File: src/rtl/bit_scatter_16.sv
// bit_scatter_16: collects 16 single-bit beats (addressed or sequential) into a word; define BIT_SCATTER_16_PARITY_EN to add out_parity
module bit_scatter_16 #(
  parameter logic [15:0] RESET_VAL = 16'h0000
) (
  input  logic        clk,
  input  logic        reset,
  input  logic        clear,
  input  logic        mode,
  input  logic [3:0]  wr_sel,
  input  logic        in_bit,
  input  logic        in_valid,
  output logic        in_ready,
  output logic [15:0] out_data,
  output logic        out_valid,
  input  logic        out_ready
`ifdef BIT_SCATTER_16_PARITY_EN
  ,
  output logic        out_parity
`endif
);
  typedef enum logic {FILL, FULL} state_t;
  state_t state, state_n;
  logic [15:0] data, data_n, mask, mask_n, mask_set;
  logic [3:0] ptr, ptr_n, idx;
  logic acc;
  assign in_ready = state == FILL;
  assign out_valid = state == FULL;
  assign out_data = data;
  assign acc = in_valid && in_ready;
  assign idx = mode ? ptr : wr_sel;
  assign mask_set = mask | (16'h0001 << idx);
`ifdef BIT_SCATTER_16_PARITY_EN
  assign out_parity = ^data;
`endif
  // next state: clear wins, then a beat in FILL, then the handoff in FULL
  always_comb begin
    state_n = state;
    data_n = data;
    mask_n = mask;
    ptr_n = ptr;
    if (clear) begin
      state_n = FILL;
      data_n = RESET_VAL;
      mask_n = '0;
      ptr_n = '0;
    end else if (acc) begin
      data_n[idx] = in_bit;
      mask_n = mask_set;
      ptr_n = mode ? ptr + 4'd1 : ptr;
      state_n = &mask_set ? FULL : FILL;
    end else if (out_valid && out_ready) begin
      state_n = FILL;
      mask_n = '0;
      ptr_n = '0;
    end
  end
  // state registers; reset discards any partial or pending word
  always_ff @(posedge clk or negedge reset) begin
    if (!reset) begin
      state <= FILL;
      data <= RESET_VAL;
      mask <= '0;
      ptr <= '0;
    end else begin
      state <= state_n;
      data <= data_n;
      mask <= mask_n;
      ptr <= ptr_n;
    end
  end
endmodule

File: config.mk
export PLATFORM = ihp-sg13g2
export DESIGN_NAME = bit_scatter_16
export DESIGN_NICKNAME = d
export VERILOG_FILES = /design/src/rtl/bit_scatter_16.sv
export SDC_FILE = /design/constraint.sdc
export NUM_CORES = 1
export LEC_CHECK = 0
export BUFFER_PORTS_ARGS = -buffer_cell sg13g2_buf_2
export CORE_MARGIN = 30
export CORE_UTILIZATION = 35
export DETAILED_ROUTE_END_ITERATION = 6
export PLACE_DENSITY = 0.55
export RECOVER_POWER = 100
export SYNTH_ARGS = -nofsm -noshare
export SYNTH_HDL_FRONTEND = slang
export SYNTH_SLANG_ARGS = --single-unit
File: constraint.sdc
create_clock -name clk -period 1.3 [get_ports clk]
set_input_delay 0.26 -clock clk [delete_from_list [all_inputs] [get_ports clk]]
set_output_delay 0.26 -clock clk [all_outputs]
set_load 0.03 [all_outputs]
File: ihp-sg13g2_excerpts/config.mk
# Excerpt of ihp-sg13g2/config.mk
# The design's config.mk overrides what is set with ?=.
export DONT_USE_CELLS += \
sg13g2_lgcp_1 \
sg13g2_sighold \
sg13g2_slgcp_1 \
sg13g2_dfrbp_2
export MIN_ROUTING_LAYER    ?= Metal2
export MAX_ROUTING_LAYER    ?= Metal5
File: ihp-sg13g2_excerpts/tech.lef
# Excerpt of ihp-sg13g2/lef/sg13g2_tech.lef
LAYER Metal2
  TYPE ROUTING ;
  DIRECTION VERTICAL ;
  PITCH 0.48 ;
  WIDTH 0.20 ;
END Metal2
LAYER Metal3
  TYPE ROUTING ;
  DIRECTION HORIZONTAL ;
  PITCH 0.42 ;
  WIDTH 0.20 ;
END Metal3
LAYER Metal4
  TYPE ROUTING ;
  DIRECTION VERTICAL ;
  PITCH 0.48 ;
  WIDTH 0.20 ;
END Metal4
LAYER Metal5
  TYPE ROUTING ;
  DIRECTION HORIZONTAL ;
  PITCH 0.42 ;
  WIDTH 0.20 ;
END Metal5
# Excerpt of ihp-sg13g2/lef/sg13g2_stdcell.lef
SITE CoreSite
  CLASS CORE ;
  SIZE 0.48 BY 3.78 ;
END CoreSite
File: ihp-sg13g2_excerpts/setRC.tcl
# Excerpt of ihp-sg13g2/setRC.tcl
# Resistance in kohm and capacitance in pF, per um of wire. Final timing uses extracted values instead.
set_layer_rc -layer Metal2 -resistance 2.53519E-03 -capacitance 1.69121E-04
set_layer_rc -layer Metal3 -resistance 1.54329E-03 -capacitance 1.82832E-04
set_layer_rc -layer Metal4 -resistance 6.31424E-04 -capacitance 1.66454E-04
set_layer_rc -layer Metal5 -resistance 6.84051E-04 -capacitance 8.57431E-05
set_wire_rc -signal -resistance 2.07259E-03 -capacitance 1.73072E-04
set_wire_rc -clock -resistance 2.48603E-03 -capacitance 1.44812E-04
File: ihp-sg13g2_excerpts/cells.lib
/* An excerpt, not the whole library; the values are those that the flow read. It holds, for a
   selection of cell families, the type with the most total area after synthesis (run 1). Some cells
   of the worst setup path after synthesis (run 1) are included. Delay tables are given for some
   arcs of that path, cut to the rows and columns near its slews and loads. Further tables are
   examples, with their first few index points only. Other cells, attributes and tables are omitted.
   */
/* ihp-sg13g2/lib/sg13g2_stdcell_typ_1p20V_25C.lib */
library (sg13g2_stdcell_typ_1p20V_25C) {
  delay_model : table_lookup;
  capacitive_load_unit (1,pf);
  leakage_power_unit : "1pW";
  time_unit : "1ns";
  voltage_unit : "1V";
  input_threshold_pct_fall : 50;
  input_threshold_pct_rise : 50;
  nom_temperature : 25;
  nom_voltage : 1.2;
  output_threshold_pct_fall : 50;
  output_threshold_pct_rise : 50;
  slew_lower_threshold_pct_fall : 20;
  slew_lower_threshold_pct_rise : 20;
  slew_upper_threshold_pct_fall : 80;
  slew_upper_threshold_pct_rise : 80;
  operating_conditions (sg13g2_stdcell_typ_1p20V_25C) {
    process : 1;
    temperature : 25;
    voltage : 1.2;
  }
  lu_table_template (TIMING_DELAY_7x7ds1) {
    variable_1 : input_net_transition;
    variable_2 : total_output_net_capacitance;
  }
  power_lut_template (passive_POWER_7x1ds1) {
    variable_1 : input_transition_time;
  }
  cell (sg13g2_a21oi_1) {
    area : 9.072;
    cell_leakage_power : 114.477;
    pin (Y) {
      direction : "output";
      function : "!((A1*A2)+B1)";
    }
    pin (A1) {
      direction : "input";
      capacitance : 0.00301392;
      rise_capacitance : 0.00298592;
      fall_capacitance : 0.00304192;
    }
    pin (A2) {
      direction : "input";
      capacitance : 0.00304949;
      rise_capacitance : 0.00309582;
      fall_capacitance : 0.00300316;
    }
    pin (B1) {
      direction : "input";
      capacitance : 0.00287829;
      rise_capacitance : 0.0029488;
      fall_capacitance : 0.00280779;
    }
  }
  cell (sg13g2_dfrbpq_1) {
    area : 48.9888;
    cell_leakage_power : 510.516;
    pin (Q) {
      direction : "output";
      function : "IQ";
      timing () {
        related_pin : "CLK";
        timing_sense : non_unate;
        timing_type : rising_edge;
        cell_fall (TIMING_DELAY_7x7ds1) {
          index_1 ("0.0186, 0.0966");
          index_2 ("0.0234, 0.039, 0.0648");
          values ( \
            "0.209118, 0.243731, 0.300859", \
            "0.246853, 0.281603, 0.338701" \
          );
        }
      }
    }
    pin (CLK) {
      direction : "input";
      capacitance : 0.00276968;
      rise_capacitance : 0.00296935;
      fall_capacitance : 0.00253673;
      internal_power () {
        rise_power (passive_POWER_7x1ds1) {
          index_1 ("0.0186, 0.0966, 0.174");
          values ( \
            "0.0110468, 0.0106605, 0.0106869" \
          );
        }
      }
    }
    pin (D) {
      direction : "input";
      capacitance : 0.00141962;
      rise_capacitance : 0.00140953;
      fall_capacitance : 0.00142972;
    }
    pin (RESET_B) {
      direction : "input";
      capacitance : 0.00508666;
      rise_capacitance : 0.00509659;
      fall_capacitance : 0.00507838;
    }
    ff (IQ,IQN) {
      clear : "RESET_B'";
      clocked_on : "CLK";
      next_state : "D";
    }
  }
  cell (sg13g2_inv_1) {
    area : 5.4432;
    pin (Y) {
      direction : "output";
      function : "!(A)";
      timing () {
        related_pin : "A";
        timing_sense : negative_unate;
        timing_type : combinational;
        cell_rise (TIMING_DELAY_7x7ds1) {
          index_1 ("0.0186, 0.0966, 0.174, 0.3294");
          index_2 ("0.0234, 0.039");
          values ( \
            "0.0848969, 0.128137", \
            "0.127379, 0.172342", \
            "0.16103, 0.211237", \
            "0.213087, 0.276414" \
          );
        }
      }
    }
    pin (A) {
      direction : "input";
      capacitance : 0.00286745;
      rise_capacitance : 0.0029192;
      fall_capacitance : 0.00281571;
    }
  }
  cell (sg13g2_nand2_1) {
    area : 7.2576;
    cell_leakage_power : 81.2456;
    pin (Y) {
      direction : "output";
      function : "!(A*B)";
      timing () {
        related_pin : "A";
        timing_sense : negative_unate;
        timing_type : combinational;
        cell_fall (TIMING_DELAY_7x7ds1) {
          index_1 ("0.0186, 0.0966, 0.174, 0.3294");
          index_2 ("0.001, 0.0234, 0.039");
          values ( \
            "0.0301493, 0.124142, 0.187883", \
            "0.0529312, 0.165599, 0.230177", \
            "0.0657727, 0.201198, 0.27019", \
            "0.083334, 0.257155, 0.338092" \
          );
        }
      }
    }
    pin (A) {
      direction : "input";
      capacitance : 0.00288593;
      rise_capacitance : 0.00292764;
      fall_capacitance : 0.00284422;
    }
    pin (B) {
      direction : "input";
      capacitance : 0.00297812;
      rise_capacitance : 0.00309603;
      fall_capacitance : 0.0028602;
    }
  }
  cell (sg13g2_nand3_1) {
    area : 9.072;
    pin (Y) {
      direction : "output";
      function : "!(A*B*C)";
      timing () {
        related_pin : "A";
        timing_sense : negative_unate;
        timing_type : combinational;
        cell_fall (TIMING_DELAY_7x7ds1) {
          index_1 ("0.0186, 0.0966");
          index_2 ("0.001, 0.0234");
          values ( \
            "0.0439296, 0.180243", \
            "0.0694206, 0.217081" \
          );
        }
      }
    }
    pin (A) {
      direction : "input";
      capacitance : 0.00287977;
      rise_capacitance : 0.00291574;
      fall_capacitance : 0.0028438;
    }
    pin (B) {
      direction : "input";
      capacitance : 0.00300949;
      rise_capacitance : 0.00311491;
      fall_capacitance : 0.00290407;
    }
    pin (C) {
      direction : "input";
      capacitance : 0.00297917;
      rise_capacitance : 0.00310025;
      fall_capacitance : 0.00285809;
    }
  }
  cell (sg13g2_nor2_1) {
    area : 7.2576;
    pin (Y) {
      direction : "output";
      function : "!(A+B)";
      timing () {
        related_pin : "B";
        timing_sense : negative_unate;
        timing_type : combinational;
        cell_rise (TIMING_DELAY_7x7ds1) {
          index_1 ("0.0966, 0.174, 0.3294");
          index_2 ("0.001, 0.0234");
          values ( \
            "0.0583183, 0.203188", \
            "0.0706742, 0.236449", \
            "0.0875366, 0.294866" \
          );
        }
      }
    }
    pin (A) {
      direction : "input";
      capacitance : 0.00304068;
      rise_capacitance : 0.00301218;
      fall_capacitance : 0.00306918;
    }
    pin (B) {
      direction : "input";
      capacitance : 0.00291906;
      rise_capacitance : 0.00299277;
      fall_capacitance : 0.00284534;
    }
  }
  cell (sg13g2_nor2_2) {
    area : 10.8864;
    cell_leakage_power : 165.861;
    pin (Y) {
      direction : "output";
      function : "!(A+B)";
    }
    pin (A) {
      direction : "input";
      capacitance : 0.00580332;
      rise_capacitance : 0.0057576;
      fall_capacitance : 0.00584904;
    }
    pin (B) {
      direction : "input";
      capacitance : 0.00560432;
      rise_capacitance : 0.00575112;
      fall_capacitance : 0.00545751;
    }
  }
  cell (sg13g2_nor2b_1) {
    area : 9.072;
    pin (Y) {
      direction : "output";
      function : "!(A+!B_N)";
      timing () {
        related_pin : "B_N";
        timing_sense : positive_unate;
        timing_type : combinational;
        cell_rise (TIMING_DELAY_7x7ds1) {
          index_1 ("0.0966, 0.174");
          index_2 ("0.001, 0.0234, 0.039");
          values ( \
            "0.105429, 0.236985, 0.327056", \
            "0.126989, 0.258726, 0.348764" \
          );
        }
      }
    }
    pin (A) {
      direction : "input";
      capacitance : 0.00292348;
      rise_capacitance : 0.00299738;
      fall_capacitance : 0.00284958;
    }
    pin (B_N) {
      direction : "input";
      capacitance : 0.00226593;
      rise_capacitance : 0.00229613;
      fall_capacitance : 0.00223574;
    }
  }
  cell (sg13g2_o21ai_1) {
    area : 9.072;
    cell_leakage_power : 126.64;
    pin (Y) {
      direction : "output";
      function : "!((A1+A2)*B1)";
      timing () {
        related_pin : "A1";
        timing_sense : negative_unate;
        timing_type : combinational;
        cell_rise (TIMING_DELAY_7x7ds1) {
          index_1 ("0.0186, 0.0966, 0.174");
          index_2 ("0.001, 0.0234, 0.039");
          values ( \
            "0.0668415, 0.223627, 0.330984", \
            "0.0953483, 0.256032, 0.363672", \
            "0.113884, 0.283765, 0.391799" \
          );
        }
      }
    }
    pin (A1) {
      direction : "input";
      capacitance : 0.00337155;
      rise_capacitance : 0.00346418;
      fall_capacitance : 0.00327892;
    }
    pin (A2) {
      direction : "input";
      capacitance : 0.0033406;
      rise_capacitance : 0.00352754;
      fall_capacitance : 0.00315366;
    }
    pin (B1) {
      direction : "input";
      capacitance : 0.00320963;
      rise_capacitance : 0.00329962;
      fall_capacitance : 0.00311964;
    }
  }
}
# Cells and area after synthesis (run 1), for the excerpt's cell types
# cell_type n area_um2
set synth_cell_usage {}
lappend synth_cell_usage {dfrbpq_1 37 1812.6}
lappend synth_cell_usage {nand2_1 54 391.9}
lappend synth_cell_usage {a21oi_1 29 263.1}
lappend synth_cell_usage {nand3_1 26 235.9}
lappend synth_cell_usage {o21ai_1 23 208.7}
lappend synth_cell_usage {nor2_2 5 54.4}
lappend synth_cell_usage {inv_1 8 43.5}
lappend synth_cell_usage {nor2b_1 3 27.2}
lappend synth_cell_usage {nor2_1 3 21.8}
lappend synth_cell_usage {{other types (18)} 45 502.4}
lappend synth_cell_usage {total 233 3561.5}

# Cell delays on the worst setup path before layout (run 1)
# Ideal clock, no wire load.
dict set report synth_path_start {
  path_kind {register -> register}
  launch_clock_arrival_ns 0.0000
}
# cell_type pins edges in_slew_ns load_cap_pF arc_delay_ns out_arrival_ns
set synth_path_arcs {}
lappend synth_path_arcs {dfrbpq_1 {CLK to Q} {rise to fall} 0.0000 0.0416 0.2404 0.2404}
lappend synth_path_arcs {inv_1 {A to Y} {fall to rise} 0.1327 0.0329 0.1720 0.4124}
lappend synth_path_arcs {nand2_1 {A to Y} {rise to fall} 0.1530 0.0288 0.2148 0.6272}
lappend synth_path_arcs {nor2_1 {B to Y} {fall to rise} 0.1852 0.0147 0.1750 0.8022}
lappend synth_path_arcs {nor2b_1 {B_N to Y} {rise to rise} 0.1590 0.0052 0.1474 0.9496}
lappend synth_path_arcs {nand3_1 {A to Y} {rise to fall} 0.0687 0.0033 0.0749 1.0245}
lappend synth_path_arcs {o21ai_1 {A1 to Y} {fall to rise} 0.0634 0.0014 0.0861 1.1106}
dict set report synth_capture {
  arrival_time_ns 1.1106
  required_time_ns 1.1712
  slack_ns 0.0606
}

==> flow_metrics.py, run 1 <==
metrics = {
    "status": {
        "status": "finished, final reports clean",
    },
    "power": {
        "p_seq_share_pct": 69.4,
        "leakagePower_nw": 368,
        "p_int_mw": 1.88,
        "peakVddDrop_v": 0.00321,
        "comb_power_share_pct": 7.4,
        "p_sw_share_pct": 16.9,
        "p_switching_mw": 0.383,
        "pwr-share-clk_pct": 23.3,
        "p_per_area_nw_per_um2": 545,
    },
    "die": {
        "initial_core_util_pct": 36.1,
        "n_tap_cell": 0,
        "die-area_sq_um": 25900,
        "die_y_um": 161,
        "rows": 26,
        "io_pins": 29,
        "dieWidth_um": 161,
        "coreArea_sq_um": 9860,
    },
    "synth": {
        "yosysWarnings": 1,
        "synth_nets": 244,
        "syn_area_sq_um": 3560,
        "ys_ff_latch": 37,
        "ys_seq_area_share_pct": 50.9,
        "synth_top_cell_area_share_pct": 50.9,
        "ys_types": 27,
        "yosys-top-cells-area": "dfrbpq_1 (51%), nand2_1 (11%), a21oi_1 (7.4%)",
        "synth-xor-area-share_pct": 1.22,
        "synth_comb_area_leader": "simple AND/OR/NAND/NOR gates",
        "synth_compound_area_share_pct": 15.6,
        "synth_commonest_cells": "nand2_1 (54), dfrbpq_1 (37), a21oi_1 (29)",
        "synthMuxAreaShare_pct": 0,
        "synthSimpleGateAreaFrac_pct": 27.8,
        "synth.most_common_cell": "nand2_1",
        "synth_top_cell_by_area": "dfrbpq_1",
        "postSynthAreaPerCell_sq_um": 15.3,
        "syn-instance-count": 233,
        "synth_ff_type": "dfrbpq_1",
    },
    "global_route": {
        "antenna_found_initial": 0,
        "grt_usage_pct": 4.08,
        "grt_max_degree": 9,
        "grt_pass1_wl_um": 11900,
        "grt_pass1_vias": 1853,
        "grt_overflow": 0,
    },
    "detailed_routing": {
        "wl_metal3_um": 3140,
        "vias": 1815,
        "antenna_left": 0,
        "totalWireLength_um": 7440,
        "wl_per_cell_um": 24.6,
        "drc": 0,
        "dr.pass1.iters": 4,
        "wl_metal2_um": 4170,
        "first_iter_violations": 58,
        "top_layer_used": "Metal4",
        "vias_per_cell": 5.99,
        "dr_wl_metal4_um": 123,
    },
    "cells_and_area": {
        "final_nets": 313,
        "areaGrowthSynthToFinish_pct": 16.4,
        "antenna_cells": 0,
        "drive_above_1_share_pct": 9.57,
        "final_cells": 303,
    },
    "cts": {
        "post_cts_resized": 0,
        "clock_latency_ps": 230,
        "cts_hold_buf": 0,
        "clockRootBuffer": "buf_4",
        "cts_setup_buffers": 0,
        "clkSinkCount": 37,
        "h-tree-depth": 3,
        "cts_tree": "done",
        "clk_pin_slew_worst_paths_ps": 40,
        "numCtsBuffers": 9,
        "clock_path_buffers": 2,
    },
    "sta": {
        "clock.fmax_mhz": 825,
        "clock_skew_ps": 6.29,
        "fanout_violations": 0,
        "setup_violations": 0,
        "min_period_ps": 1210,
        "worstMarginPinSlew_ps": 305,
        "relSlewSlack_pct": 87.9,
        "rsz0062_at_grt": "false",
        "hold_ws_ps": 200,
        "slew_viol_final": 0,
        "fin_crit_sh_pct": 93.2,
        "hold_viol": 0,
    },
    "critical_path": {
        "required_ps": 1390,
        "r2r_cells": 6,
        "crit_path_top_delay_cell": "nor2_1",
        "crit_family": "simple AND/OR/NAND/NOR gates",
        "startpoint": "mode",
        "path_buf_inv": 3,
        "timing_worst_setup_path_type": "input pin to register",
        "worst-path-max-fanout": 8,
        "start_kind": "input pin",
        "critPathCapture": "out_data[10]",
        "reg2reg_from": "ptr[0]",
        "slowest_delay_ps": 280,
        "endpoint_kind": "register",
        "rrSetupSlack_ps": 150,
        "critPathArrivalTime_ps": 1310,
        "crit_cells": 8,
        "cpMostUsedCell": "buf_2",
        "r2r_end": "out_valid",
        "crit_chain": "buf_2, buf_2, nor2b_2, buf_1, a22oi_1, nor2_1, nand3_1, a21oi_1",
    },
    "place": {
        "place_hpwl_um": 5880,
        "dp_cells": 291,
        "gp_congestion": 0.489,
        "io_buffers": 28,
    },
    "min_path": {
        "hold_class": "input pin to register",
    },
    "job": {
        "cap_violations": 0,
    },
}
==> final cells by class <==
type                       instances  area (sq um)
fill                             645          5720
sequential                        37          1810
clock buffer                       9           131
timing repair buffer              69           561
inverter                           8          43.5
clock inverter                     3          16.3
multi-input combinational        177          1580
==> stage by stage <==
stage	utilization (%)	setup TNS [ps]	cell area, sq um	power, mW	worst slack [ps]
2_1_floorplan	-	0	3560	1.68	60.6
3_3_place_gp	41.1	-207	4050	1.76	-81.3
3_5_place_dp	41.1	-248	4050	1.76	-93.6
4_1_cts	42.6	0	4200	2.28	138
5_1_grt	42.0	0	4140	2.34	8.84
6_report	42.0	0	4140	2.26	88.1
==> per-layer routing <==
metal,track usage [%],vias to the layer above
Metal1,-,966
Metal2,10.6,817
Metal3,6.23,32
Metal4,0,0
Metal5,0,-
==> worst min path at each step <==
stage,from,endpoint,cells past startpoint
after floorplan,mask[6],mask[6],2
final,clear,out_data[7],2
after global routing,clear,out_data[7],2
after detailed placement,mask[13],mask[13],2
after CTS,clear,out_data[7],2
after global placement,mask[13],mask[13],2
==> cells by family after synthesis <==
logic type | Yosys count
AO/OA/AOI/OAI | 59
XOR/XNOR | 3
buffers and inverters | 19
flip-flops | 37
AND/OR/NAND/NOR | 115
==> power by group through the flow <==
stage               Clock (mW)  Sequential [mW]  Combinational, mW
floorplan                    0             1.59             0.0858
global placement             0             1.59              0.173
detailed placement           0             1.59              0.173
CTS                      0.541             1.57              0.174
global route             0.583             1.57              0.186
finish                   0.526             1.57              0.166
==> layout by cell type, fill, tap and decap left out, types with 2 or more instances in the layout <==
cell	count
a21o_1	2
a21oi_1	29
a22oi_1	4
and2_1	4
buf_1	55
buf_2	11
buf_4	9
buf_8	2
dfrbpq_1	36
inv_1	11
nand2_1	54
nand2b_1	4
nand3_1	26
nand3b_1	4
nand4_1	2
nor2_1	6
nor2_2	2
nor2b_1	3
nor3_1	3
o21ai_1	23
or2_1	3
xnor2_1	3
==> flip-flops by register name (all words and copies together), names as in the netlist <==
signal,cells
mask,16
ptr,4
out_valid,1
out_data,16
(Power assumes the default switching activity.)
==> run 2, diff against run 1 <==
CORE_UTILIZATION = 45   (was 35)
PLACE_DENSITY = 0.67   (was 0.55)
==> run 2 against run 1 <==
Combinational power down 5%. Critical path depth down 2. Cell count is the same. Worst hold slack better by 8.1 ps. Utilization grew 11 points. Non-clock buffer count is the same. Clock-buffer cell count unchanged. Clock skew increased by 1.5 ps. Largest power group unchanged. Cell area is 1.3% lower. Register-to-register slack got worse by 50 ps.
==> flow_metrics.py, run 2 (synthesized netlist as in run 1, its figures left out) <==
metrics = {
    "power": {
        "p_switching_mw": 0.382,
        "p_int_mw": 1.87,
        "p_seq_share_pct": 69.5,
        "p_sw_share_pct": 17.0,
        "comb_power_share_pct": 7.0,
        "finalPower_mw": 2.25,
        "pwr-share-clk_pct": 23.5,
        "peakVddDrop_v": 0.00487,
        "leakagePower_nw": 237,
        "p_per_area_nw_per_um2": 551,
    },
    "cts": {
        "clockRootBuffer": "buf_4",
        "cts_hold_buf": 0,
        "clkSinkCount": 37,
        "post_cts_resized": 0,
        "clock_latency_ps": 230,
        "cts_tree": "done",
        "h-tree-depth": 3,
        "numCtsBuffers": 9,
        "clock_path_buffers": 2,
        "cts_setup_buffers": 0,
        "clk_pin_slew_worst_paths_ps": 50,
    },
    "sta": {
        "min_period_ps": 1200,
        "setup_violations": 0,
        "hold_ws_ps": 208,
        "clock.fmax_mhz": 831,
        "slew_viol_final": 0,
        "clock_skew_ps": 7.81,
        "fanout_violations": 0,
        "setup_tns_ps": 0,
        "rsz0062_at_grt": "false",
        "fin_crit_sh_pct": 92.5,
        "relSlewSlack_pct": 86.7,
        "finalWorstSetupSlack_ps": 96.9,
        "worstMarginPinSlew_ps": 333,
        "hold_viol": 0,
    },
    "global_route": {
        "antenna_found_initial": 0,
        "grt_max_degree": 9,
        "grt_overflow": 0,
        "grt_pass1_wl_um": 11100,
        "grt_pass1_vias": 1774,
        "grt_usage_pct": 4.53,
    },
    "critical_path": {
        "crit_path_top_delay_cell": "dfrbpq_1",
        "crit_chain": "nand3_1, o21ai_1, a21oi_1, nor4_1, nand4_1, o21ai_1",
        "path_buf_inv": 0,
        "worst-path-max-fanout": 8,
        "slowest_delay_ps": 260,
        "endpoint_kind": "register",
        "cpMostUsedCell": "o21ai_1",
        "required_ps": 1400,
        "crit_family": "simple AND/OR/NAND/NOR gates",
        "start_kind": "register",
        "timing_worst_setup_path_type": "register to register",
        "critPathArrivalTime_ps": 1310,
    },
    "place": {
        "io_buffers": 28,
        "gp_congestion": 0.509,
        "place_hpwl_um": 5660,
        "dp_cells": 291,
        "dp_worst_setup_slack_ps": -52.5,
    },
    "detailed_routing": {
        "first_iter_violations": 117,
        "vias": 1790,
        "wl_per_cell_um": 23.4,
        "wl_metal2_um": 3650,
        "vias_per_cell": 5.91,
        "wl_metal3_um": 3240,
        "antenna_left": 0,
        "totalWireLength_um": 7110,
        "dr_wl_metal4_um": 208,
        "drc": 0,
        "dr.pass1.iters": 4,
    },
    "cells_and_area": {
        "final_nets": 313,
        "antenna_cells": 0,
        "layout_common_cells": "buf_1 (56), nand2_1 (54), dfrbpq_1 (37)",
        "drive_above_1_share_pct": 8.58,
        "areaGrowthSynthToFinish_pct": 14.9,
        "n_fill_cell": 451,
        "final_cells": 303,
        "final_common_cell": "buf_1",
    },
    "die": {
        "die_y_um": 149,
        "coreArea_sq_um": 7680,
        "rows": 23,
        "io_pins": 29,
        "dieWidth_um": 149,
        "n_tap_cell": 0,
        "die-area_sq_um": 22200,
        "initial_core_util_pct": 46.4,
    },
    "status": {
        "status": "finished, final reports clean",
    },
    "job": {
        "cap_violations": 0,
    },
    "min_path": {
        "hold_class": "input pin to register",
    },
}
## run 2: cell count changes in the layout (fill, tap and decap cells not counted)
cell	change
buf_1	+1
buf_2	+2
buf_8	-2
dfrbpq_1	+1
dfrbpq_2	-1
dlygate4sd1_1	-1
nor2_1	+1
nor2_2	-1
nor4_1	+1
nor4_2	-1
## run 2: layout make-up
type                            instances  area [sq um]  area share [%]
Inverter                                8          43.5            1.06
Clock buffer                            9           131            3.19
Clock inverter                          3          16.3           0.399
Multi-Input combinational cell        177          1560            38.2
Timing Repair Buffer                   69           524            12.8
Sequential cell                        37          1810            44.3
## run 2: routing by layer
layer,track usage (%),up-vias,share of wire (%)
Metal2,11.1,788,51
Metal4,0.123,0,2.9
Metal3,7.27,34,46
Metal1,-,968,-
Metal5,0,-,0
## run 2: power by group through the flow
stage	clock, mW	sequential [mW]	combinational, mW
6_report	0.529	1.57	0.158
5_1_grt	0.582	1.57	0.176
4_1_cts	0.538	1.57	0.163
3_5_place_dp	0	1.59	0.162
3_3_place_gp	0	1.59	0.160
2_1_floorplan	0	1.59	0.0858
## run 2: path summary, 6_finish.rpt
check	from	depth (start not counted)	endpoint	slack, ps
setup / recovery	ptr[0]	6	out_valid	100
hold / removal	clear	2	out_data[0]	210
setup reg to reg	ptr[0]	6	out_valid	100
hold reg to reg	mask[13]	2	mask[13]	290
max in group asynchronous	reset	2	out_data[4]	650
min in group asynchronous	reset	1	out_data[3]	370
## run 2: metrics by stage
stage	util, %	area, sq um
after CTS	54.1	4150
final	53.3	4090
after global routing	53.3	4090
after detailed placement	52.2	4010
after floorplan	-	3560
after global placement	52.2	4010
## run 2: worst reg2reg max path, stage by stage, from the launching register on
cell      delay, ps
dfrbpq_1        260
nand3_1         110
o21ai_1         150
a21oi_1         120
nor4_1          200
nand4_1         150
o21ai_1          90
==> run 3, diff against run 2 <==
REMOVE_ABC_BUFFERS = 1   (was not set)
==> run 3 against run 2 <==
Sequential power barely moved. First-iteration DRC count rose by 26%. Register-to-register slack improved by 20 ps. Maximum frequency rose by 1.7%. Power fell by 0.22%. Cell count fell by 3.0%. Critical endpoint unchanged. Largest cell class unchanged. Highest routed layer unchanged.
==> flow_metrics.py, run 3 (synthesized netlist as in run 1, its figures left out) <==
metrics = {
    "detailed_routing": {
        "antenna_left": 0,
        "dr.pass1.iters": 4,
        "totalWireLength_um": 7110,
        "drc": 0,
        "vias": 1818,
        "wl_per_cell_um": 24.2,
        "vias_per_cell": 6.18,
        "first_iter_violations": 147,
    },
    "cells_and_area": {
        "final_nets": 304,
        "final_cells": 294,
        "areaGrowthSynthToFinish_pct": 13.6,
        "drive_above_1_share_pct": 9.52,
        "layout_common_cells": "nand2_1 (54), buf_1 (50), dfrbpq_1 (37)",
        "antenna_cells": 0,
        "design_area_sq_um": 4050,
        "final_common_cell": "nand2_1",
    },
    "sta": {
        "relSlewSlack_pct": 88.5,
        "setup_violations": 0,
        "hold_viol": 0,
        "clock_skew_ps": 4.00,
        "rsz0062_at_grt": "false",
        "fin_crit_sh_pct": 91.0,
        "worstMarginPinSlew_ps": 287,
        "min_period_ps": 1180,
        "fanout_violations": 0,
        "slew_viol_final": 0,
        "clock.fmax_mhz": 845,
    },
    "place": {
        "gp_congestion": 0.492,
        "place_hpwl_um": 5660,
        "dp_cells": 282,
        "io_buffers": 28,
        "dpl_cell_area_sq_um": 3940,
    },
    "critical_path": {
        "endpoint_kind": "register",
        "timing_worst_setup_path_type": "register to register",
        "crit_family": "simple AND/OR/NAND/NOR gates",
        "critPathArrivalTime_ps": 1280,
        "required_ps": 1400,
        "slowest_delay_ps": 260,
        "startpoint": "ptr[0]",
        "crit_path_top_delay_cell": "dfrbpq_1",
        "start_kind": "register",
        "worst-path-max-fanout": 8,
        "path_buf_inv": 0,
        "crit_chain": "nand3_1, o21ai_1, a21oi_1, nor4_1, nand3_1, o21ai_1",
        "reg2reg_from": "ptr[0]",
    },
    "job": {
        "cap_violations": 0,
    },
    "cts": {
        "clock_latency_ps": 230,
        "cts_hold_buf": 0,
        "post_cts_resized": 0,
        "clkSinkCount": 37,
        "h-tree-depth": 3,
        "clock_path_buffers": 2,
        "clockRootBuffer": "buf_4",
        "cts_setup_buffers": 0,
        "numCtsBuffers": 9,
        "clk_pin_slew_worst_paths_ps": 40,
        "cts_tree": "done",
    },
    "die": {
        "io_pins": 29,
        "n_tap_cell": 0,
        "die_y_um": 149,
        "rows": 23,
        "die-area_sq_um": 22200,
        "initial_core_util_pct": 46.4,
        "coreArea_sq_um": 7680,
        "dieWidth_um": 149,
    },
    "power": {
        "p_per_area_nw_per_um2": 556,
        "leakagePower_nw": 233,
        "peakVddDrop_v": 0.00374,
    },
    "status": {
        "status": "finished, final reports clean",
    },
    "global_route": {
        "grt_overflow": 0,
        "grt_max_degree": 9,
        "grt_usage_pct": 4.56,
        "antenna_found_initial": 0,
        "grt_pass1_wl_um": 11200,
        "grt_pass1_vias": 1759,
    },
    "min_path": {
        "hold_class": "input pin to register",
        "hold_path_startpoint": "clear",
    },
}
run 3: worst paths after layout:
path                            cells past startpoint           to  slack (ps)
worst max-delay path                                6    out_valid         120
worst max register to register                      6    out_valid         120
worst min-delay path                                2  out_data[6]         200
worst min register to register                      2      mask[0]         290
min in group asynchronous                           1      mask[4]         350
max in group asynchronous                           2      mask[2]         640
run 3: cell type report:
cell class	instances	area, sq um
Multi-Input combinational cell	177	1590
Timing Repair Buffer	60	454
Fill cell	480	3630
Clock buffer	9	131
Inverter	8	43.5
Clock inverter	3	16.3
Sequential cell	37	1810
run 3: power by group:
part / switching (mW) / internal, mW
combinational: 0.107 / 0.0481
sequential: 0.00895 / 1.56
clock: 0.266 / 0.260
total: 0.382 / 1.87
run 3: routing by layer:
metal	vias up	track usage [%]	routed length, um
Metal4	0	0	271
Metal5	-	0	0
Metal2	820	11.7	3610
Metal1	947	-	-
Metal3	51	7.03	3230
run 3: per-stage QoR:
step           power (mW)  hold slack (ps)  setup slack, ps  TNS, ps  util (%)
6_report             2.25              199              117        0      52.7
3_3_place_gp         1.74              275            -53.6    -53.6      51.3
5_1_grt              2.31              188             15.9        0      52.7
3_5_place_dp         1.74              281            -76.2    -76.2      51.3
4_1_cts              2.26              193              137        0      53.2
2_1_floorplan        1.66              260            -48.8    -48.8         -
